Note: the PDK is modified. The flow below ran on IHP SG13G2 with a modified .lib file, in which the cells' delays, pin capacitances and power were randomly rescaled. The results are therefore not those of the original IHP SG13G2. The other PDK files (.lef, .gds, wire RC) are unchanged.

<file path="config.mk">
export PLATFORM = ihp-sg13g2
export DESIGN_NAME = regfile_writeback_scheduler_flat
export DESIGN_NICKNAME = d
export VERILOG_FILES = /design/src/rtl/regfile_writeback_scheduler_if.sv /design/src/rtl/regfile_writeback_scheduler.sv /design/src/flat_wrapper.sv
export SDC_FILE = /design/constraint.sdc
export NUM_CORES = 1
export LEC_CHECK = 0
export ABC_AREA = 1
export ABC_CLOCK_PERIOD_IN_PS = 2300
export BUFFER_PORTS_ARGS = -buffer_cell sg13g2_buf_2
export CAP_MARGIN = 20
export CORE_MARGIN = 24
export CORE_UTILIZATION = 30
export DETAILED_ROUTE_END_ITERATION = 10
export HOLD_SLACK_MARGIN = 0.05
export LIB_FILES = /design/modified/sg13g2_stdcell_typ_1p20V_25C.lib
export MAX_ROUTING_LAYER = Metal4
export PLACE_DENSITY_LB_ADDON = 0.12
export SYNTH_ARGS = -nofsm -noshare
export SYNTH_HDL_FRONTEND = slang
export SYNTH_SLANG_ARGS = --single-unit
</file>
<file path="constraint.sdc">
create_clock -name clk -period 2.3 [get_ports clk]
set_input_delay 0.46 -clock clk [delete_from_list [all_inputs] [get_ports clk]]
set_output_delay 0.46 -clock clk [all_outputs]
set_load 0.01 [all_outputs]
</file>
<file path="src/rtl/regfile_writeback_scheduler_if.sv">
// Writeback bundle between the SPU pipes, the scheduler and the register-file write port.
interface regfile_writeback_scheduler_if #(
  parameter int unsigned ADDR_W = 7,
  parameter int unsigned DATA_W = 128
);
  logic              evenValid;
  logic              evenReady;
  logic [ADDR_W-1:0] evenRT;
  logic [DATA_W-1:0] evenData;
  logic              oddValid;
  logic              oddReady;
  logic [ADDR_W-1:0] oddRT;
  logic [DATA_W-1:0] oddData;
  logic              regWriteEnable;
  logic [ADDR_W-1:0] writeRegisterRT;
  logic [DATA_W-1:0] writeData;
  logic [127:0]      pendingMask;

  // Producer side: pipes drive requests and observe the write port.
  modport master (
    output evenValid, evenRT, evenData, oddValid, oddRT, oddData,
    input  evenReady, oddReady, regWriteEnable, writeRegisterRT, writeData, pendingMask
  );

  // Scheduler side.
  modport slave (
    input  evenValid, evenRT, evenData, oddValid, oddRT, oddData,
    output evenReady, oddReady, regWriteEnable, writeRegisterRT, writeData, pendingMask
  );
endinterface

</file>
<file path="src/rtl/regfile_writeback_scheduler.sv">
// Writeback scheduler: per-lane FIFOs for the even/odd SPU pipes, an order queue that
// retires entries in acceptance order through the single register-file write port, and
// a per-register pending mask for issue stalls.
// Optional feature macro: WB_BYPASS_EN (single accept on an empty scheduler goes straight
// to the write-port registers).
module regfile_writeback_scheduler #(
  parameter int unsigned DEPTH  = 2,
  parameter int unsigned ADDR_W = 7,
  parameter int unsigned DATA_W = 128
) (
  input  logic                         clk,
  input  logic                         reset,
  regfile_writeback_scheduler_if.slave bus
);
  localparam int unsigned PtrW     = $clog2(DEPTH);
  localparam int unsigned CntW     = PtrW + 1;
  localparam int unsigned OrdPtrW  = PtrW + 1;
  localparam int unsigned OrdCntW  = PtrW + 2;
  localparam int unsigned OrdDepth = 2 * DEPTH;
  localparam int unsigned NumRegs  = 128;
  localparam logic [CntW-1:0] LaneFull = CntW'(DEPTH);

  // Lane storage, index 0 = even, 1 = odd
  logic [ADDR_W-1:0]  rt_q     [2][DEPTH];
  logic [ADDR_W-1:0]  rt_d     [2][DEPTH];
  logic [DATA_W-1:0]  data_q   [2][DEPTH];
  logic [DATA_W-1:0]  data_d   [2][DEPTH];
  logic [PtrW-1:0]    wr_ptr_q [2];
  logic [PtrW-1:0]    wr_ptr_d [2];
  logic [PtrW-1:0]    rd_ptr_q [2];
  logic [PtrW-1:0]    rd_ptr_d [2];
  logic [CntW-1:0]    cnt_q    [2];
  logic [CntW-1:0]    cnt_d    [2];

  // Order queue holds the lane ID of each accepted entry
  logic               ord_q    [OrdDepth];
  logic               ord_d    [OrdDepth];
  logic [OrdPtrW-1:0] ord_wr_q, ord_wr_d;
  logic [OrdPtrW-1:0] ord_rd_q, ord_rd_d;
  logic [OrdCntW-1:0] ord_cnt_q, ord_cnt_d;
  logic [OrdPtrW-1:0] ord_idx;

  // Write-port registers
  logic               we_q, we_d;
  logic [ADDR_W-1:0]  wrt_q, wrt_d;
  logic [DATA_W-1:0]  wdata_q, wdata_d;

  logic [1:0]         lane_valid, lane_ready, lane_acc, lane_push, lane_pop, lane_byp;
  logic [ADDR_W-1:0]  lane_rt   [2];
  logic [DATA_W-1:0]  lane_data [2];
  logic               ord_empty;
  logic               pop_lane;
  logic [PtrW-1:0]    slot_off;
  logic [NumRegs-1:0] pending;

  assign lane_valid   = {bus.oddValid, bus.evenValid};
  assign lane_rt[0]   = bus.evenRT;
  assign lane_rt[1]   = bus.oddRT;
  assign lane_data[0] = bus.evenData;
  assign lane_data[1] = bus.oddData;

  // Ready from registered count only, forced low while reset is held
  always_comb begin
    lane_ready = 2'b00;
    for (int l = 0; l < 2; l++) begin
      lane_ready[l] = reset && (cnt_q[l] < LaneFull);
    end
  end

  // Accept, pop and bypass decisions for this cycle
  always_comb begin
    lane_acc  = lane_valid & lane_ready;
    ord_empty = (ord_cnt_q == '0);
    pop_lane  = ord_q[ord_rd_q];
    lane_pop  = 2'b00;
    if (!ord_empty) lane_pop[pop_lane] = 1'b1;
    lane_byp  = 2'b00;
`ifdef WB_BYPASS_EN
    // Empty order queue implies empty lanes and an idle port next cycle; even wins a tie
    if (ord_empty) begin
      if (lane_acc[0])      lane_byp[0] = 1'b1;
      else if (lane_acc[1]) lane_byp[1] = 1'b1;
    end
`endif
    lane_push = lane_acc & ~lane_byp;
  end

  // Lane FIFO next state: push at write pointer, pop advances read pointer
  always_comb begin
    rt_d   = rt_q;
    data_d = data_q;
    for (int l = 0; l < 2; l++) begin
      wr_ptr_d[l] = wr_ptr_q[l] + PtrW'(lane_push[l]);
      rd_ptr_d[l] = rd_ptr_q[l] + PtrW'(lane_pop[l]);
      cnt_d[l]    = cnt_q[l] + CntW'(lane_push[l]) - CntW'(lane_pop[l]);
      if (lane_push[l]) begin
        rt_d[l][wr_ptr_q[l]]   = lane_rt[l];
        data_d[l][wr_ptr_q[l]] = lane_data[l];
      end
    end
  end

  // Order queue next state: even recorded ahead of odd on a simultaneous accept
  always_comb begin
    ord_d   = ord_q;
    ord_idx = ord_wr_q;
    if (lane_push[0]) begin
      ord_d[ord_idx] = 1'b0;
      ord_idx        = ord_idx + OrdPtrW'(1);
    end
    if (lane_push[1]) begin
      ord_d[ord_idx] = 1'b1;
      ord_idx        = ord_idx + OrdPtrW'(1);
    end
    ord_wr_d  = ord_idx;
    ord_rd_d  = ord_rd_q + OrdPtrW'(!ord_empty);
    ord_cnt_d = ord_cnt_q + OrdCntW'(lane_push[0]) + OrdCntW'(lane_push[1])
              - OrdCntW'(!ord_empty);
  end

  // Write-port next state: address/data hold when nothing retires
  always_comb begin
    we_d    = 1'b0;
    wrt_d   = wrt_q;
    wdata_d = wdata_q;
    if (!ord_empty) begin
      we_d    = 1'b1;
      wrt_d   = rt_q[pop_lane][rd_ptr_q[pop_lane]];
      wdata_d = data_q[pop_lane][rd_ptr_q[pop_lane]];
    end else if (lane_byp[0]) begin
      we_d    = 1'b1;
      wrt_d   = lane_rt[0];
      wdata_d = lane_data[0];
    end else if (lane_byp[1]) begin
      we_d    = 1'b1;
      wrt_d   = lane_rt[1];
      wdata_d = lane_data[1];
    end
  end

  // Pending mask over valid lane entries plus the write port
  always_comb begin
    pending  = '0;
    slot_off = '0;
    for (int l = 0; l < 2; l++) begin
      for (int i = 0; i < int'(DEPTH); i++) begin
        slot_off = PtrW'(i) - rd_ptr_q[l];
        if (CntW'(slot_off) < cnt_q[l]) pending[rt_q[l][i]] = 1'b1;
      end
    end
    if (we_q) pending[wrt_q] = 1'b1;
  end

  // Control state with synchronous active-low reset; queued writes are discarded
  always_ff @(posedge clk) begin
    if (!reset) begin
      wr_ptr_q  <= '{default: '0};
      rd_ptr_q  <= '{default: '0};
      cnt_q     <= '{default: '0};
      ord_wr_q  <= '0;
      ord_rd_q  <= '0;
      ord_cnt_q <= '0;
      we_q      <= 1'b0;
      wrt_q     <= '0;
      wdata_q   <= '0;
    end else begin
      wr_ptr_q  <= wr_ptr_d;
      rd_ptr_q  <= rd_ptr_d;
      cnt_q     <= cnt_d;
      ord_wr_q  <= ord_wr_d;
      ord_rd_q  <= ord_rd_d;
      ord_cnt_q <= ord_cnt_d;
      we_q      <= we_d;
      wrt_q     <= wrt_d;
      wdata_q   <= wdata_d;
    end
  end

  // Queue payload storage; validity is tracked by the pointers and counts
  always_ff @(posedge clk) begin
    rt_q   <= rt_d;
    data_q <= data_d;
    ord_q  <= ord_d;
  end

  assign bus.evenReady       = lane_ready[0];
  assign bus.oddReady        = lane_ready[1];
  assign bus.regWriteEnable  = we_q;
  assign bus.writeRegisterRT = wrt_q;
  assign bus.writeData       = wdata_q;
  assign bus.pendingMask     = pending;
endmodule

</file>
<file path="src/flat_wrapper.sv">
// flat-port wrapper written by rule: the top's interface ports become plain ports
module regfile_writeback_scheduler_flat 
#(
  parameter int unsigned DEPTH  = 2,
  parameter int unsigned ADDR_W = 7,
  parameter int unsigned DATA_W = 128
)
  (clk, reset, bus_evenValid, bus_evenRT, bus_evenData, bus_oddValid, bus_oddRT, bus_oddData, bus_evenReady, bus_oddReady, bus_regWriteEnable, bus_writeRegisterRT, bus_writeData, bus_pendingMask);
  regfile_writeback_scheduler_if #(.ADDR_W(ADDR_W), .DATA_W(DATA_W)) bus_i ();
  input  logic clk;
  input  logic reset;
  input wire logic [$bits(bus_i.evenValid)-1:0] bus_evenValid;
  input wire logic [$bits(bus_i.evenRT)-1:0] bus_evenRT;
  input wire logic [$bits(bus_i.evenData)-1:0] bus_evenData;
  input wire logic [$bits(bus_i.oddValid)-1:0] bus_oddValid;
  input wire logic [$bits(bus_i.oddRT)-1:0] bus_oddRT;
  input wire logic [$bits(bus_i.oddData)-1:0] bus_oddData;
  output wire logic [$bits(bus_i.evenReady)-1:0] bus_evenReady;
  output wire logic [$bits(bus_i.oddReady)-1:0] bus_oddReady;
  output wire logic [$bits(bus_i.regWriteEnable)-1:0] bus_regWriteEnable;
  output wire logic [$bits(bus_i.writeRegisterRT)-1:0] bus_writeRegisterRT;
  output wire logic [$bits(bus_i.writeData)-1:0] bus_writeData;
  output wire logic [$bits(bus_i.pendingMask)-1:0] bus_pendingMask;
  assign bus_i.evenValid = bus_evenValid;
  assign bus_i.evenRT = bus_evenRT;
  assign bus_i.evenData = bus_evenData;
  assign bus_i.oddValid = bus_oddValid;
  assign bus_i.oddRT = bus_oddRT;
  assign bus_i.oddData = bus_oddData;
  assign bus_evenReady = bus_i.evenReady;
  assign bus_oddReady = bus_i.oddReady;
  assign bus_regWriteEnable = bus_i.regWriteEnable;
  assign bus_writeRegisterRT = bus_i.writeRegisterRT;
  assign bus_writeData = bus_i.writeData;
  assign bus_pendingMask = bus_i.pendingMask;
  regfile_writeback_scheduler #(.DEPTH(DEPTH), .ADDR_W(ADDR_W), .DATA_W(DATA_W)) u_core (.clk(clk), .reset(reset), .bus(bus_i));
endmodule
</file>
<file path="ihp-sg13g2_excerpts/config.mk">
# Excerpt of ihp-sg13g2/config.mk
# The design's config.mk overrides what is set with ?=.
export DONT_USE_CELLS += \
sg13g2_lgcp_1 \
sg13g2_sighold \
sg13g2_slgcp_1 \
sg13g2_dfrbp_2
export CORE_MARGIN ?= 17.5
export PLACE_DENSITY ?= 0.65
export MIN_ROUTING_LAYER    ?= Metal2
export MAX_ROUTING_LAYER    ?= Metal5
</file>
<file path="ihp-sg13g2_excerpts/tech.lef">
# Excerpt of ihp-sg13g2/lef/sg13g2_tech.lef
LAYER Metal2
  TYPE ROUTING ;
  DIRECTION VERTICAL ;
  PITCH 0.48 ;
  WIDTH 0.20 ;
END Metal2
LAYER Metal3
  TYPE ROUTING ;
  DIRECTION HORIZONTAL ;
  PITCH 0.42 ;
  WIDTH 0.20 ;
END Metal3
LAYER Metal4
  TYPE ROUTING ;
  DIRECTION VERTICAL ;
  PITCH 0.48 ;
  WIDTH 0.20 ;
END Metal4
LAYER Metal5
  TYPE ROUTING ;
  DIRECTION HORIZONTAL ;
  PITCH 0.42 ;
  WIDTH 0.20 ;
END Metal5
# Excerpt of ihp-sg13g2/lef/sg13g2_stdcell.lef
SITE CoreSite
  CLASS CORE ;
  SIZE 0.48 BY 3.78 ;
END CoreSite
</file>
<file path="ihp-sg13g2_excerpts/setRC.tcl">
# Excerpt of ihp-sg13g2/setRC.tcl
# kohm/um and pF/um, for estimates until the routed wires are extracted.
set_layer_rc -layer Metal2 -resistance 2.53519E-03 -capacitance 1.69121E-04
set_layer_rc -layer Metal3 -resistance 1.54329E-03 -capacitance 1.82832E-04
set_layer_rc -layer Metal4 -resistance 6.31424E-04 -capacitance 1.66454E-04
set_layer_rc -layer Metal5 -resistance 6.84051E-04 -capacitance 8.57431E-05
set_wire_rc -signal -resistance 2.07259E-03 -capacitance 1.73072E-04
set_wire_rc -clock -resistance 2.48603E-03 -capacitance 1.44812E-04
</file>
<file path="ihp-sg13g2_excerpts/modified/cells.lib">
/* modified .lib: these are not the original PDK's values */
/* An excerpt, not the whole library; the values are the modified ones that the flow read. Cells:
   for some kinds of gate, the type with the most instances after synthesis of run 1. It also covers
   part of the worst setup path after synthesis of run 1. Delay tables are given for some arcs of
   that path, cut to the rows and columns near its slews and loads. Further tables are examples,
   with their first few index points only. Everything else is left out. */
/* /design/modified/sg13g2_stdcell_typ_1p20V_25C.lib (modified) */
library (sg13g2_stdcell_typ_1p20V_25C) {
  delay_model : table_lookup;
  capacitive_load_unit (1,pf);
  leakage_power_unit : "1pW";
  time_unit : "1ns";
  voltage_unit : "1V";
  input_threshold_pct_fall : 50;
  input_threshold_pct_rise : 50;
  nom_voltage : 1.2;
  output_threshold_pct_fall : 50;
  output_threshold_pct_rise : 50;
  slew_lower_threshold_pct_fall : 20;
  slew_lower_threshold_pct_rise : 20;
  slew_upper_threshold_pct_fall : 80;
  slew_upper_threshold_pct_rise : 80;
  power_lut_template (POWER_7x7ds1) {
    variable_1 : input_transition_time;
    variable_2 : total_output_net_capacitance;
  }
  lu_table_template (TIMING_DELAY_7x7ds1) {
    variable_1 : input_net_transition;
    variable_2 : total_output_net_capacitance;
  }
  power_lut_template (passive_POWER_7x1ds1) {
    variable_1 : input_transition_time;
  }
  cell (sg13g2_a21oi_1) {
    area : 9.072;
    cell_leakage_power : 187.742;
    pin (Y) {
      direction : "output";
      function : "!((A1*A2)+B1)";
      timing () {
        related_pin : "A1";
        timing_sense : negative_unate;
        timing_type : combinational;
        cell_fall (TIMING_DELAY_7x7ds1) {
          index_1 ("0.0186, 0.0966");
          index_2 ("0.001, 0.0234, 0.039");
          values ( \
            "0.0248769, 0.0845945, 0.124931", \
            "0.0432385, 0.111061, 0.151761" \
          );
        }
      }
      internal_power () {
        related_pin : "B1";
        rise_power (POWER_7x7ds1) {
          index_1 ("0.0186, 0.0966, 0.174");
          index_2 ("0.001, 0.0234, 0.039");
          values ( \
            "0.0029985, 0.00359676, 0.00354158", \
            "0.00291902, 0.00326401, 0.00332823", \
            "0.00312493, 0.00316166, 0.00324122" \
          );
        }
      }
    }
    pin (A1) {
      direction : "input";
      capacitance : 0.00250155;
    }
    pin (A2) {
      direction : "input";
      capacitance : 0.00253108;
    }
    pin (B1) {
      direction : "input";
      capacitance : 0.00238898;
    }
  }
  cell (sg13g2_and2_1) {
    area : 9.072;
    cell_leakage_power : 198.158;
    pin (X) {
      direction : "output";
      function : "(A*B)";
      timing () {
        related_pin : "A";
        timing_sense : positive_unate;
        timing_type : combinational;
        cell_rise (TIMING_DELAY_7x7ds1) {
          index_1 ("0.0186, 0.0966, 0.174");
          index_2 ("0.001, 0.0234, 0.039");
          values ( \
            "0.0483972, 0.0986099, 0.130513", \
            "0.0718957, 0.122819, 0.154667", \
            "0.087316, 0.138842, 0.170855" \
          );
        }
      }
    }
    pin (A) {
      direction : "input";
      capacitance : 0.00205947;
    }
    pin (B) {
      direction : "input";
      capacitance : 0.00205426;
    }
  }
  cell (sg13g2_buf_1) {
    area : 7.2576;
    cell_leakage_power : 198.571;
    pin (X) {
      direction : "output";
      function : "A";
    }
    pin (A) {
      direction : "input";
      capacitance : 0.00242183;
    }
  }
  cell (sg13g2_buf_4) {
    area : 14.5152;
    pin (X) {
      direction : "output";
      function : "A";
      timing () {
        related_pin : "A";
        timing_sense : positive_unate;
        timing_type : combinational;
        cell_rise (TIMING_DELAY_7x7ds1) {
          index_1 ("0.0186, 0.0966, 0.174, 0.3294");
          index_2 ("0.001, 0.0936");
          values ( \
            "0.0758231, 0.156725", \
            "0.120441, 0.202609", \
            "0.152014, 0.236827", \
            "0.199037, 0.289592" \
          );
        }
      }
    }
    pin (A) {
      direction : "input";
      capacitance : 0.0039613;
    }
  }
  cell (sg13g2_buf_8) {
    area : 23.5872;
    pin (X) {
      direction : "output";
      function : "A";
      timing () {
        related_pin : "A";
        timing_sense : positive_unate;
        timing_type : combinational;
        cell_rise (TIMING_DELAY_7x7ds1) {
          index_1 ("0.0186, 0.0966");
          index_2 ("0.001, 0.1872");
          values ( \
            "0.0597813, 0.137721", \
            "0.100236, 0.179434" \
          );
        }
      }
    }
    pin (A) {
      direction : "input";
      capacitance : 0.00916538;
    }
  }
  cell (sg13g2_dfrbpq_1) {
    area : 48.9888;
    cell_leakage_power : 801.51;
    pin (Q) {
      direction : "output";
      function : "IQ";
      timing () {
        related_pin : "CLK";
        timing_sense : non_unate;
        timing_type : rising_edge;
        cell_fall (TIMING_DELAY_7x7ds1) {
          index_1 ("0.0186, 0.0966");
          index_2 ("0.001, 0.0234");
          values ( \
            "0.120342, 0.163112", \
            "0.149677, 0.192545" \
          );
        }
      }
    }
    pin (CLK) {
      direction : "input";
      capacitance : 0.00276968;
      internal_power () {
        rise_power (passive_POWER_7x1ds1) {
          index_1 ("0.0186, 0.0966");
          values ( \
            "0.0133666, 0.0128992" \
          );
        }
      }
    }
    pin (D) {
      direction : "input";
      capacitance : 0.00141962;
    }
    pin (RESET_B) {
      direction : "input";
      capacitance : 0.00508666;
    }
    ff (IQ,IQN) {
      clear : "RESET_B'";
      clocked_on : "CLK";
      next_state : "D";
    }
  }
  cell (sg13g2_inv_1) {
    area : 5.4432;
    cell_leakage_power : 74.3438;
    pin (Y) {
      direction : "output";
      function : "!(A)";
      timing () {
        related_pin : "A";
        timing_sense : negative_unate;
        timing_type : combinational;
        cell_rise (TIMING_DELAY_7x7ds1) {
          index_1 ("0.0186, 0.0966");
          index_2 ("0.001, 0.0234");
          values ( \
            "0.0119275, 0.0492402", \
            "0.0231034, 0.0738798" \
          );
        }
      }
    }
    pin (A) {
      direction : "input";
      capacitance : 0.00249468;
    }
  }
  cell (sg13g2_nand2_1) {
    area : 7.2576;
    cell_leakage_power : 70.6837;
    pin (Y) {
      direction : "output";
      function : "!(A*B)";
    }
    pin (A) {
      direction : "input";
      capacitance : 0.0031168;
    }
    pin (B) {
      direction : "input";
      capacitance : 0.00321637;
    }
  }
  cell (sg13g2_nand2_2) {
    area : 10.8864;
    pin (Y) {
      direction : "output";
      function : "!(A*B)";
      timing () {
        related_pin : "A";
        timing_sense : negative_unate;
        timing_type : combinational;
        cell_fall (TIMING_DELAY_7x7ds1) {
          index_1 ("0.0186, 0.0966, 0.174");
          index_2 ("0.001, 0.0468");
          values ( \
            "0.0235951, 0.109214", \
            "0.0413646, 0.144402", \
            "0.0513905, 0.174967" \
          );
        }
      }
    }
    pin (A) {
      direction : "input";
      capacitance : 0.00603895;
    }
    pin (B) {
      direction : "input";
      capacitance : 0.00617018;
    }
  }
  cell (sg13g2_nor2_1) {
    area : 7.2576;
    cell_leakage_power : 126.044;
    pin (Y) {
      direction : "output";
      function : "!(A+B)";
      internal_power () {
        related_pin : "B";
        rise_power (POWER_7x7ds1) {
          index_1 ("0.0186, 0.0966");
          index_2 ("0.001, 0.0234");
          values ( \
            "0.00315613, 0.00374646", \
            "0.00303827, 0.00338857" \
          );
        }
      }
    }
    pin (A) {
      direction : "input";
      capacitance : 0.00228051;
    }
    pin (B) {
      direction : "input";
      capacitance : 0.00218929;
    }
  }
  cell (sg13g2_nor3_1) {
    area : 9.072;
    pin (Y) {
      direction : "output";
      function : "!(A+B+C)";
      timing () {
        related_pin : "C";
        timing_sense : negative_unate;
        timing_type : combinational;
        cell_rise (TIMING_DELAY_7x7ds1) {
          index_1 ("0.0186, 0.0966, 0.174");
          index_2 ("0.001, 0.0234, 0.039");
          values ( \
            "0.0577185, 0.268698, 0.412143", \
            "0.0839244, 0.299586, 0.443594", \
            "0.101218, 0.331429, 0.475108" \
          );
        }
      }
    }
    pin (A) {
      direction : "input";
      capacitance : 0.00225823;
    }
    pin (B) {
      direction : "input";
      capacitance : 0.00226669;
    }
    pin (C) {
      direction : "input";
      capacitance : 0.00217407;
    }
  }
  cell (sg13g2_o21ai_1) {
    area : 9.072;
    cell_leakage_power : 208.956;
    pin (Y) {
      direction : "output";
      function : "!((A1+A2)*B1)";
      timing () {
        related_pin : "A1";
        timing_sense : negative_unate;
        timing_type : combinational;
        cell_rise (TIMING_DELAY_7x7ds1) {
          index_1 ("0.0186, 0.0966, 0.174");
          index_2 ("0.001, 0.0234");
          values ( \
            "0.0655047, 0.219154", \
            "0.0934413, 0.250911", \
            "0.111606, 0.27809" \
          );
        }
      }
    }
    pin (A1) {
      direction : "input";
      capacitance : 0.00300068;
    }
    pin (A2) {
      direction : "input";
      capacitance : 0.00297313;
    }
    pin (B1) {
      direction : "input";
      capacitance : 0.00285657;
    }
  }
  cell (sg13g2_tiehi) {
    area : 7.2576;
    cell_leakage_power : 73.7439;
    pin (L_HI) {
      direction : "output";
      function : "1";
    }
  }
  cell (sg13g2_xnor2_1) {
    area : 14.5152;
    cell_leakage_power : 208.401;
    pin (Y) {
      direction : "output";
      function : "!(A^B)";
      timing () {
        related_pin : "A";
        timing_sense : non_unate;
        timing_type : combinational;
        cell_rise (TIMING_DELAY_7x7ds1) {
          index_1 ("0.0186, 0.0966");
          index_2 ("0.001, 0.0234");
          values ( \
            "0.0353575, 0.12117", \
            "0.0532596, 0.142079" \
          );
        }
      }
    }
    pin (A) {
      direction : "input";
      capacitance : 0.00539692;
    }
    pin (B) {
      direction : "input";
      capacitance : 0.00488478;
    }
  }
}
</file>
# results with the modified .lib
# Use of the excerpt's cells after synthesis of run 1
[synth_cells_by_type]
columns = ["cell_type", "count", "total_area_um2"]
rows = [
  ["a21oi_1", 1262, 11448.9],
  ["inv_1", 930, 5062.2],
  ["nor2_1", 712, 5167.4],
  ["dfrbpq_1", 695, 34047.2],
  ["nand2_1", 300, 2177.3],
  ["buf_1", 123, 892.7],
  ["buf_8", 117, 2759.7],
  ["o21ai_1", 85, 771.1],
  ["buf_4", 80, 1161.2],
  ["nor3_1", 60, 544.3],
  ["xnor2_1", 11, 159.7],
  ["and2_1", 8, 72.6],
  ["nand2_2", 5, 54.4],
  ["tiehi", 1, 7.3],
  ["other types (16)", 815, 9553.0],
  ["total", 5204, 73878.9],
]

# Slew, load and delay along the worst setup path after synthesis of run 1
# OpenSTA, ideal clock, no wires.
[synth_path_start]
path_kind = "reg-to-output"
launch_clk_at_ns = 0.0000
[synth_arcs]
columns = ["cell_type", "arc", "edge_in_out", "input_slew_ns", "fanout", "load_pF", "arc_delay_ns", "t_out_ns"]
rows = [
  ["dfrbpq_1", "CLK->Q", "rise->fall", 0.0000, 1, 0.0090, 0.1286, 0.1286],
  ["buf_8", "A->X", "fall->fall", 0.0292, 8, 0.0216, 0.0807, 0.2093],
  ["inv_2", "A->Y", "fall->rise", 0.0257, 1, 0.0093, 0.0185, 0.2278],
  ["buf_8", "A->X", "rise->rise", 0.0160, 7, 0.0176, 0.0654, 0.2931],
  ["a21oi_1", "A1->Y", "rise->fall", 0.0238, 1, 0.0024, 0.0300, 0.3231],
  ["inv_1", "A->Y", "fall->rise", 0.0232, 2, 0.0123, 0.0318, 0.3549],
  ["nand2_2", "A->Y", "rise->fall", 0.0335, 4, 0.0085, 0.0415, 0.3964],
  ["nor3_1", "C->Y", "fall->rise", 0.0340, 1, 0.0041, 0.0925, 0.4889],
  ["buf_4", "A->X", "rise->rise", 0.0988, 7, 0.0269, 0.1444, 0.6333],
  ["buf_8", "A->X", "rise->rise", 0.0498, 10, 0.0248, 0.0860, 0.7192],
  ["a21oi_1", "A1->Y", "rise->fall", 0.0291, 1, 0.0031, 0.0330, 0.7523],
  ["nand3_1", "C->Y", "fall->rise", 0.0308, 1, 0.0100, 0.0535, 0.8058],
]
[synth_path_end]
arrival_time_ns = 0.8058
required_ns = 1.8400
path_slack_ns = 1.0342

# results with the modified .lib
==> results.yml, run 1 <==
outcome:
  status: "finished with violations"
  failed_checks: "fanout limit"
setup_path:
  critPathMaxFanout: 8
  cp-end-kind: "output port"
  startpoint_type: "register"
  r2r_cells: 12
  worstPathRequired_ps: 1840
  path_class: "register to output port"
  cp.arrival_ps: 1690
global_routing:
  track_usage: 0.1235
  grt_use_metal4: 0.001057
  antenna_found_initial: 1
  grt_max_degree: 17
  grt_pass1_vias: 38874
  global_route.usage.metal2: 0.1956
  metal3_usage: 0.1641
  grt_pass1_wl_mm: 302.8
  busiest_layer: "Metal2"
  grt-ovfl-total: 0
power_and_ir_drop:
  power_mw: 57.29
  p_sw_frac: 0.2619
  vdd_drop_max_mv: 10.82
  power_frac_comb: 0.280
  p_seq_frac: 0.515
  pwr-share-clk: 0.205
  p_leak_nw: 13150
  power_density_nw_per_um2: 643.4
  p_int_mw: 42.27
  switching_power_mw: 15.00
sta:
  drv_fanout: 1
  worst_pin_slew_ps: 681.7
  finalHoldViolCount: 0
  finalCriticalPeriod_ps: 2149
  rsz0062_at_grt: "true"
  fin_crit_sh: 0.9345
  fin_ws_ps: 150.6
  timing.final.max_slew_violations: 0
  clock.fmax_mhz: 465.3
  fin_worst_skew_ps: 56.90
  slew-limit-headroom: 0.7281
  setup_violations: 0
synthesis:
  ys.warnings.count: 1
  avgSynthCellArea_sq_um: 14.20
  synth_flop_cell: "dfrbpq_1"
  syn-instance-count: 5204
  synth_area_leaders: "dfrbpq_1, a21oi_1, nor2_1"
  synthDistinctLibCells: 30
  synth_area_sq_um: 73880
  yosysTopAreaCellShare: 0.4609
  synth_most_common_cell: "a21oi_1"
  ys_top_cells_by_count: "a21oi_1, inv_1, nor2_1"
  yosysSeqAreaShare: 0.4609
  yosysTopAreaCell: "dfrbpq_1"
  yosys_register_bits: 695
floorplan:
  die_h_microns: 544.3
  rows: 130
  io_pins: 540
  taps: 0
  start_util: 0.3032
  die_x_microns: 544.3
  fp.coreArea_sq_um: 243700
  die-area_sq_um: 296200
layout:
  drive_gt1_frac: 0.1468
  fin_nets: 7076
  n_antenna_cell: 0
  area_delta_synth_final_pct: 20.52
  post-route-cell-area_sq_um: 89050
  final_core_util: 0.3655
  stdcell_count: 6810
drt:
  wl_per_cell_microns: 30.87
  via_per_inst: 5.423
  firstDrtPassIters: 5
  vias: 36929
  drc_errors: 0
  antenna_left: 0
  finalWirelength_mm: 210.2
  dr.first_iter.drc_count: 1676
cts:
  cts_buffers: 104
  htree_levels: 4
  clk_latency_ps: 430
  ctsLongestPathBuffers: 3
  cts-root-buf: "buf_16"
  cts_sinks: 695
  clkTransAtPathRegs_ps: 30
  cts_tree: "done"
run:
  drv_cap: 0
min_path:
  hp-class: "input pin to register"
  whs_path_depth: 3
placement:
  dp.cells: 6549
  io_buffers: 539
  dp_hpwl_mm: 169.6
  pre_cts_slack_ps: 415.5
  place_congestion: 0.6929
  place_area_sq_um: 81440
==> what timing repair did <==
action | CTS | global route
setup buffers | 0 | 2
pin swaps | 0 | 1
resized for setup | 7 | 11
gates cloned | 0 | 0
hold buffers | 113 | 32
setup endpoints to repair | 48 | 66
endpoints found under the hold margin | 218 | 58
==> final timing paths <==
kind,start,to,slack [ps]
max,u_core.rt_q[5],bus_pendingMask[89],150
min,bus_oddData[78],u_core.data_q[78],210
max reg2reg,u_core.ord_rd_q[0],u_core.bus.writeData[118],670
min reg2reg,u_core.ord_q[0],u_core.ord_q[0],220
==> layer usage <==
| layer | routed length [microns] | share of wire |
|---|---|---|
| Metal2 | 100300 | 0.48 |
| Metal5 | 0 | 0 |
| Metal3 | 105000 | 0.50 |
| Metal4 | 4976 | 0.024 |
==> sequential cells by signal, summed over array words and instances (netlist names) <==
register,count
u_core.bus.regWriteEnable,1
u_core.bus.writeData,128
u_core.bus.writeRegisterRT,7
u_core.cnt_q,4
u_core.data_q,512
u_core.ord_cnt_q,3
u_core.ord_q,4
u_core.ord_rd_q,2
u_core.ord_wr_q,2
u_core.rd_ptr_q,2
u_core.rt_q,28
u_core.wr_ptr_q,2
==> cell type report <==
type	instances	area, sq um
Sequential cell	695	34050
Clock buffer	114	5135
Multi-Input combinational cell	3113	27870
Timing Repair Buffer	1255	11820
Fill cell	16132	154600
Tie cell	695	5044
Inverter	938	5135
==> kinds of logic (layout without fill, tap and decap cells) <==
group                     count (synthesis)  in the layout  synth area share
xor gates and xnor gates                 13             13          0.002554
other                                     1            695        0.00009824
buffers and inverters                  1395           2307            0.1628
AOI/OAI and AO/OA                      1610           1610            0.2102
DFF                                     695            695            0.4609
and+or+nand+nor                        1490           1490            0.1635
==> critical path, cell delays in order (launching register included) <==
cell	delay, ps
dfrbpq_1	170
buf_1	150
nand2b_1	140
nor2_1	500
a22oi_1	130
nand3_1	100
buf_2	130
==> layout by cell type (no fill, tap or decap), drive strengths merged <==
cell type    instances
and2                 8
a22oi              139
a21oi             1386
xnor2               11
dlygate4sd3        145
nand3              139
nor2               800
nor2b               85
tiehi              695
o21ai               85
and3                 1
inv                938
nor3                90
buf               1224
dfrbpq             695
nand4                2
nand2b              60
xor2                 2
nand2              305
==> metrics by stage <==
step	hold WS [ps]	setup TNS (ps)
6_report	207.4	0
5_1_grt	54.32	-15.55
4_1_cts	50.16	0
3_5_place_dp	220.7	0
3_3_place_gp	223.2	0
2_1_floorplan	201.4	0
==> power by group through the flow <==
stage	Clock [mW]	Sequential, mW	Combinational [mW]
finish	11.7	29.5	16.1
global route	12.4	29.9	18.3
CTS	11.9	29.5	16.3
detailed placement	0	29.7	16.1
global placement	0	29.7	16.0
floorplan	0	29.0	11.8
Note: power is estimated with default switching activity, not from simulation.
==> run 2: changes to the inputs <==
CORE_ASPECT_RATIO = 0.9   (was not set)
# results with the modified .lib
==> run 2 against run 1 <==
  * The flow still finishes with violations (fanout limit)
  * Clock-buffer cell count unchanged
  * Combinational power about the same
  * Fmax decreased by 2.5%
  * Non-clock buffer count decreased by 93
  * Sequential power about the same
  * Clock power about the same
  * Clock skew decreased by 45 ps
  * Cell area decreased by 1.5%
  * Sequential share of layout area increased by 0.59 points
  * Critical path depth increased by 3
  * Sequential cell count unchanged
  * Wire length decreased by 1.1%
  * Largest power group unchanged
==> results.yml, run 2 (synthesized netlist as in run 1, its figures left out) <==
sta:
  rsz0062_at_grt: "true"
  finalCriticalPeriod_ps: 2204
  clock.fmax_mhz: 453.7
  worst_pin_slew_ps: 784.1
  slew-limit-headroom: 0.6873
  fin_crit_sh: 0.9583
  fin_worst_skew_ps: 11.72
  drv_fanout: 1
  timing.final.max_slew_violations: 0
  setup_violations: 0
  finalHoldViolCount: 0
setup_path:
  worstPathCellList: "inv_2, a21oi_1, inv_1, nand2_1, nor2b_1, buf_1, nand2_1, nand3_1, buf_2"
  r2r_cells: 11
  cp-startpoint: "u_core.rd_ptr_q[0]"
  reg2reg_from: "u_core.ord_cnt_q[1]"
  path_class: "register to output port"
  rrSetupSlack_ps: 460
  r2r_end: "u_core.bus.writeData[65]"
  critPathMaxFanout: 8
  worstPathRequired_ps: 1840
  cp-endpoint: "bus_pendingMask[61]"
  critical_path_buf_inv_count: 4
  critPathSlowestCell: "nor2b_1"
  startpoint_type: "register"
  cp-end-kind: "output port"
  crit_family: "simple AND/OR/NAND/NOR gates"
  cpPeakStageDelay_ps: 350
  cp.arrival_ps: 1740
  path_depth: 9
  critical_path.most_common_cell: "nand2_1"
floorplan:
  die_h_microns: 518.8
  rows: 123
  die-area_sq_um: 296300
  die_x_microns: 571.1
  fp.coreArea_sq_um: 243000
  io_pins: 540
  taps: 0
  start_util: 0.3040
global_routing:
  track_usage: 0.1220
  antenna_found_initial: 3
  grt_max_degree: 17
  grt-ovfl-total: 0
  grt_pass1_vias: 38322
  grt_pass1_wl_mm: 299.6
placement:
  dp_hpwl_mm: 168.4
  dp.cells: 6567
  place_congestion: 0.6905
  io_buffers: 539
power_and_ir_drop:
  p_int_mw: 42.28
  power_density_nw_per_um2: 651.7
  vdd_drop_max_mv: 18.34
  switching_power_mw: 14.86
  p_sw_frac: 0.2600
  pwr-share-clk: 0.205
  power_frac_comb: 0.278
  p_seq_frac: 0.517
  power_mw: 57.15
  p_leak_nw: 13140
cts:
  cts_tree: "done"
  cts_sinks: 695
  htree_levels: 4
  clk_latency_ps: 400
  ctsLongestPathBuffers: 3
  cts-root-buf: "buf_16"
  clkTransAtPathRegs_ps: 30
  cts_buffers: 104
drt:
  wl_per_cell_microns: 30.95
  drc_errors: 0
  vias: 36228
  via_per_inst: 5.393
  firstDrtPassIters: 5
  dr.first_iter.drc_count: 1567
  finalWirelength_mm: 207.9
  antenna_left: 0
outcome:
  status: "finished with violations"
  failed_checks: "fanout limit"
layout:
  fin_nets: 6983
  area_delta_synth_final_pct: 18.70
  largest_reg_flops: 512
  fill_cells: 16239
  drive_gt1_frac: 0.1550
  layout_commonest_cell: "a21oi_1"
  top_register: "u_core.data_q"
  stdcell_count: 6718
  most-common-layout-cells: "a21oi_1, inv_1, nor2_1, dfrbpq_1, tiehi"
min_path:
  hp-class: "input pin to register"
run:
  drv_cap: 0
-- run 2: changes by cell type in the layout (fill, tap and decap cells not counted), moves of 3 or more --
cell	change
buf_2	+15
dlygate4sd3_1	-118
buf_8	+9
buf_1	-10
nor3_2	+6
buf_4	+8
buf_16	+3
nor3_1	-6
-- run 2: cell type report --
type,instances,area (sq um),area share
multi-input combinational,3113,27910,0.3183
clock buffer,114,5135,0.05855
sequential,695,34050,0.3882
antenna,1,5.443,0.00006207
inverter,938,5137,0.05857
timing repair buffer,1162,10420,0.1188
tie,695,5044,0.05752
-- run 2: timing repair --
item	4_1_cts	5_1_grt
endpoints found under the hold margin	41	2
pin swaps	0	3
setup buffers	0	9
resized for setup	13	11
hold buffers	25	2
setup endpoints to repair	109	91
cloned	0	0
-- run 2: stage by stage --
stage	hold WS (ps)	utilization	worst slack, ps	cell area [sq um]	setup TNS, ps
finish	194.7	0.3608	95.97	87700	0
CTS	51.19	0.3601	3.712	87520	0
floorplan	201.4	-	1034	78920	0
global route	51.31	0.3608	-137.9	87700	-2082
detailed placement	219.6	0.3370	286.2	81900	0
global placement	221.7	0.3370	264.2	81900	0
-- run 2: power by group through the flow --
stage | logic (mW) | clock network [mW] | registers [mW]
after floorplan | 11.8 | 0 | 29.0
after global placement | 16.0 | 0 | 29.8
after detailed placement | 16.0 | 0 | 29.7
after CTS | 16.2 | 11.9 | 29.6
after global routing | 18.2 | 12.4 | 30.0
final | 15.9 | 11.7 | 29.5
-- run 2: worst min-delay path by stage --
stage | from | endpoint | slack [ps] | depth (start not counted)
final | bus_evenData[18] | u_core.data_q[402] | 190 | 3
after global routing | bus_evenData[20] | u_core.data_q[404] | 50 | 3
after CTS | bus_oddData[56] | u_core.data_q[184] | 50 | 3
after detailed placement | u_core.ord_q[0] | u_core.ord_q[0] | 220 | 2
after global placement | u_core.ord_q[0] | u_core.ord_q[0] | 220 | 2
after floorplan | u_core.ord_q[0] | u_core.ord_q[0] | 200 | 2
-- run 2: worst register-to-register path, stage by stage, from the launching register on --
cell and delay [ps]:
dfrbpq_1 160, nor3_1 400, buf_2 290, buf_1 240
buf_1 260, buf_1 240, nand2_1 70, inv_1 20
a21oi_1 20, inv_1 20, a21oi_1 30, inv_1 20
-- run 2: routing by layer --
layer / share of wire / vias up / routed length (microns) / global-route usage
Metal5: 0 / - / 0 / -
Metal3: 0.49 / 594 / 101800 / 0.1603
Metal2: 0.49 / 16244 / 101700 / 0.1948
Metal4: 0.021 / 0 / 4408 / 0.002081
Metal1: - / 19390 / - / -
==> run 3: changes to the inputs <==
==> constraint.sdc (replaced) <==
create_clock -name clk -period 2.3 [get_ports clk]
set_input_delay 0.46 -clock clk [delete_from_list [all_inputs] [get_ports clk]]
set_output_delay 0.46 -clock clk [all_outputs]
set_load 0.02 [all_outputs]
# results with the modified .lib
==> run 3 against run 2 <==
  * Clock skew up 12 ps
  * Cell count up 1.2%
  * Sequential power about the same
  * Hold slack worse by 5.7 ps
  * Global-route usage down 0.056 points
  * Sequential cell count unchanged
  * Power up 0.76%
  * First-iteration DRC count up 0.70%
  * Critical path type unchanged
  * The run still ends with fanout limit unresolved
  * Largest cell class unchanged
  * Core utilization up 0.49 points
  * Register-to-register slack worse by 70 ps
==> results.yml, run 3 (synthesized netlist as in run 1, its figures left out) <==
sta:
  drv_fanout: 1
  clock.fmax_mhz: 472.1
  rsz0062_at_grt: "false"
  fin_crit_sh: 0.9210
  finalCriticalPeriod_ps: 2118
  timing.final.max_slew_violations: 0
  fin_tns_setup_ps: 0
  fin_worst_skew_ps: 23.68
  worst_pin_slew_ps: 694.9
  finalHoldViolCount: 0
  slew-limit-headroom: 0.7228
  fin_ws_ps: 181.6
  setup_violations: 0
  fin_hold_ws_ps: 189.0
setup_path:
  rrSetupSlack_ps: 390
  r2r_cells: 11
  reg2reg_from: "u_core.ord_cnt_q[1]"
  path_class: "register to output port"
  cp-end-kind: "output port"
  worstPathRequired_ps: 1840
  r2r_end: "u_core.bus.writeData[74]"
  startpoint_type: "register"
  cp.arrival_ps: 1660
  critPathMaxFanout: 8
drt:
  drc_errors: 0
  via_per_inst: 5.388
  wl_per_cell_microns: 30.52
  firstDrtPassIters: 5
  antenna_left: 0
  vias: 36638
  finalWirelength_mm: 207.6
  dr.first_iter.drc_count: 1578
power_and_ir_drop:
  power_frac_comb: 0.283
  switching_power_mw: 15.26
  pwr-share-clk: 0.204
  p_leak_nw: 13090
  p_int_mw: 42.31
  vdd_drop_max_mv: 8.726
  p_sw_frac: 0.2650
  p_seq_frac: 0.512
  power_mw: 57.59
  power_density_nw_per_um2: 647.9
layout:
  layout_commonest_cell: "a21oi_1"
  largest_reg_flops: 512
  top_register: "u_core.data_q"
  most-common-layout-cells: "a21oi_1, inv_1, nor2_1, dfrbpq_1, tiehi"
  area_delta_synth_final_pct: 20.29
  n_antenna_cell: 0
  stdcell_count: 6800
  fin_nets: 7066
  drive_gt1_frac: 0.1487
floorplan:
  die_x_microns: 571.1
  rows: 123
  die_h_microns: 518.8
  fp.coreArea_sq_um: 243000
  die-area_sq_um: 296300
  taps: 0
  start_util: 0.3040
  io_pins: 540
placement:
  pre_cts_slack_ps: 215.3
  dp_hpwl_mm: 166.7
  place_congestion: 0.6960
  io_buffers: 539
  dp.cells: 6555
global_routing:
  antenna_found_initial: 0
  grt-ovfl-total: 0
  track_usage: 0.1215
  grt_max_degree: 17
  grt_pass1_vias: 38553
  grt_pass1_wl_mm: 299.3
min_path:
  hp-class: "input pin to register"
  whs_path_depth: 3
  min_to: "u_core.data_q[379]"
  hold_path_startpoint: "bus_evenData[123]"
cts:
  clk_latency_ps: 420
  cts_sinks: 695
  cts-root-buf: "buf_16"
  htree_levels: 4
  clkTransAtPathRegs_ps: 30
  cts_tree: "done"
  cts_buffers: 104
  ctsLongestPathBuffers: 3
outcome:
  failed_checks: "fanout limit"
  status: "finished with violations"
run:
  drv_cap: 0
==> run 3: power groups by stage <==
stage	logic (mW)	clock network, mW	registers, mW
2_1_floorplan	11.8	0	29.2
3_3_place_gp	16.3	0	29.7
3_5_place_dp	16.3	0	29.7
4_1_cts	16.5	12.0	29.6
5_1_grt	18.6	12.4	29.9
6_report	16.3	11.8	29.5
==> run 3: worst max-delay path by stage <==
stage | startpoint | depth (start not counted) | slack (ps) | end
CTS | u_core.rd_ptr_q[1] | 9 | 0.9 | bus_pendingMask[77]
global route | u_core.rt_q[1] | 7 | 20 | bus_pendingMask[110]
finish | u_core.rd_ptr_q[1] | 9 | 180 | bus_pendingMask[8]
detailed placement | u_core.ord_cnt_q[1] | 7 | 220 | u_core.bus.writeData[85]
global placement | u_core.ord_cnt_q[1] | 11 | 160 | u_core.bus.writeData[74]
floorplan | reset | 10 | 990 | u_core.data_q[336]
==> run 3: timing repair <==
action	CTS	global route
setup buffers	3	7
endpoints found under the setup margin	91	83
endpoints found under the hold margin	155	61
cloned	0	0
pin swaps	1	3
resized for setup	16	13
hold buffers	85	36
==> run 3: worst max-delay path, cell delays in order, from the launching register on <==
cell and delay [ps]:
dfrbpq_1 220, inv_2 40, a21oi_1 70, inv_1 50, nand2_2 60, nor3_1 260, buf_2 290, a21oi_1 70
nand3_1 70, buf_2 120
==> run 3: per-layer routing <==
| layer | up-vias | wire (microns) | GRT usage |
|---|---|---|---|
| Metal5 | - | 0 | - |
| Metal4 | 0 | 3790 | 0.001213 |
| Metal3 | 575 | 101400 | 0.1579 |
| Metal2 | 16531 | 102400 | 0.1968 |
| Metal1 | 19532 | - | - |
==> run 3: metrics by stage <==
| stage | util | area (sq um) |
|---|---|---|
| 5_1_grt | 0.3657 | 88880 |
| 4_1_cts | 0.3628 | 88170 |
| 3_3_place_gp | 0.3355 | 81530 |
| 3_5_place_dp | 0.3355 | 81530 |
| 6_report | 0.3657 | 88880 |
| 2_1_floorplan | - | 78920 |
==> run 3: area by class of cell <==
type,count,area [sq um]
Fill cell,16171,154200
Timing Repair Buffer,1245,11610
Sequential cell,695,34050
Inverter,938,5137
Tie cell,695,5044
Clock buffer,114,5135
Multi-Input combinational cell,3113,27900
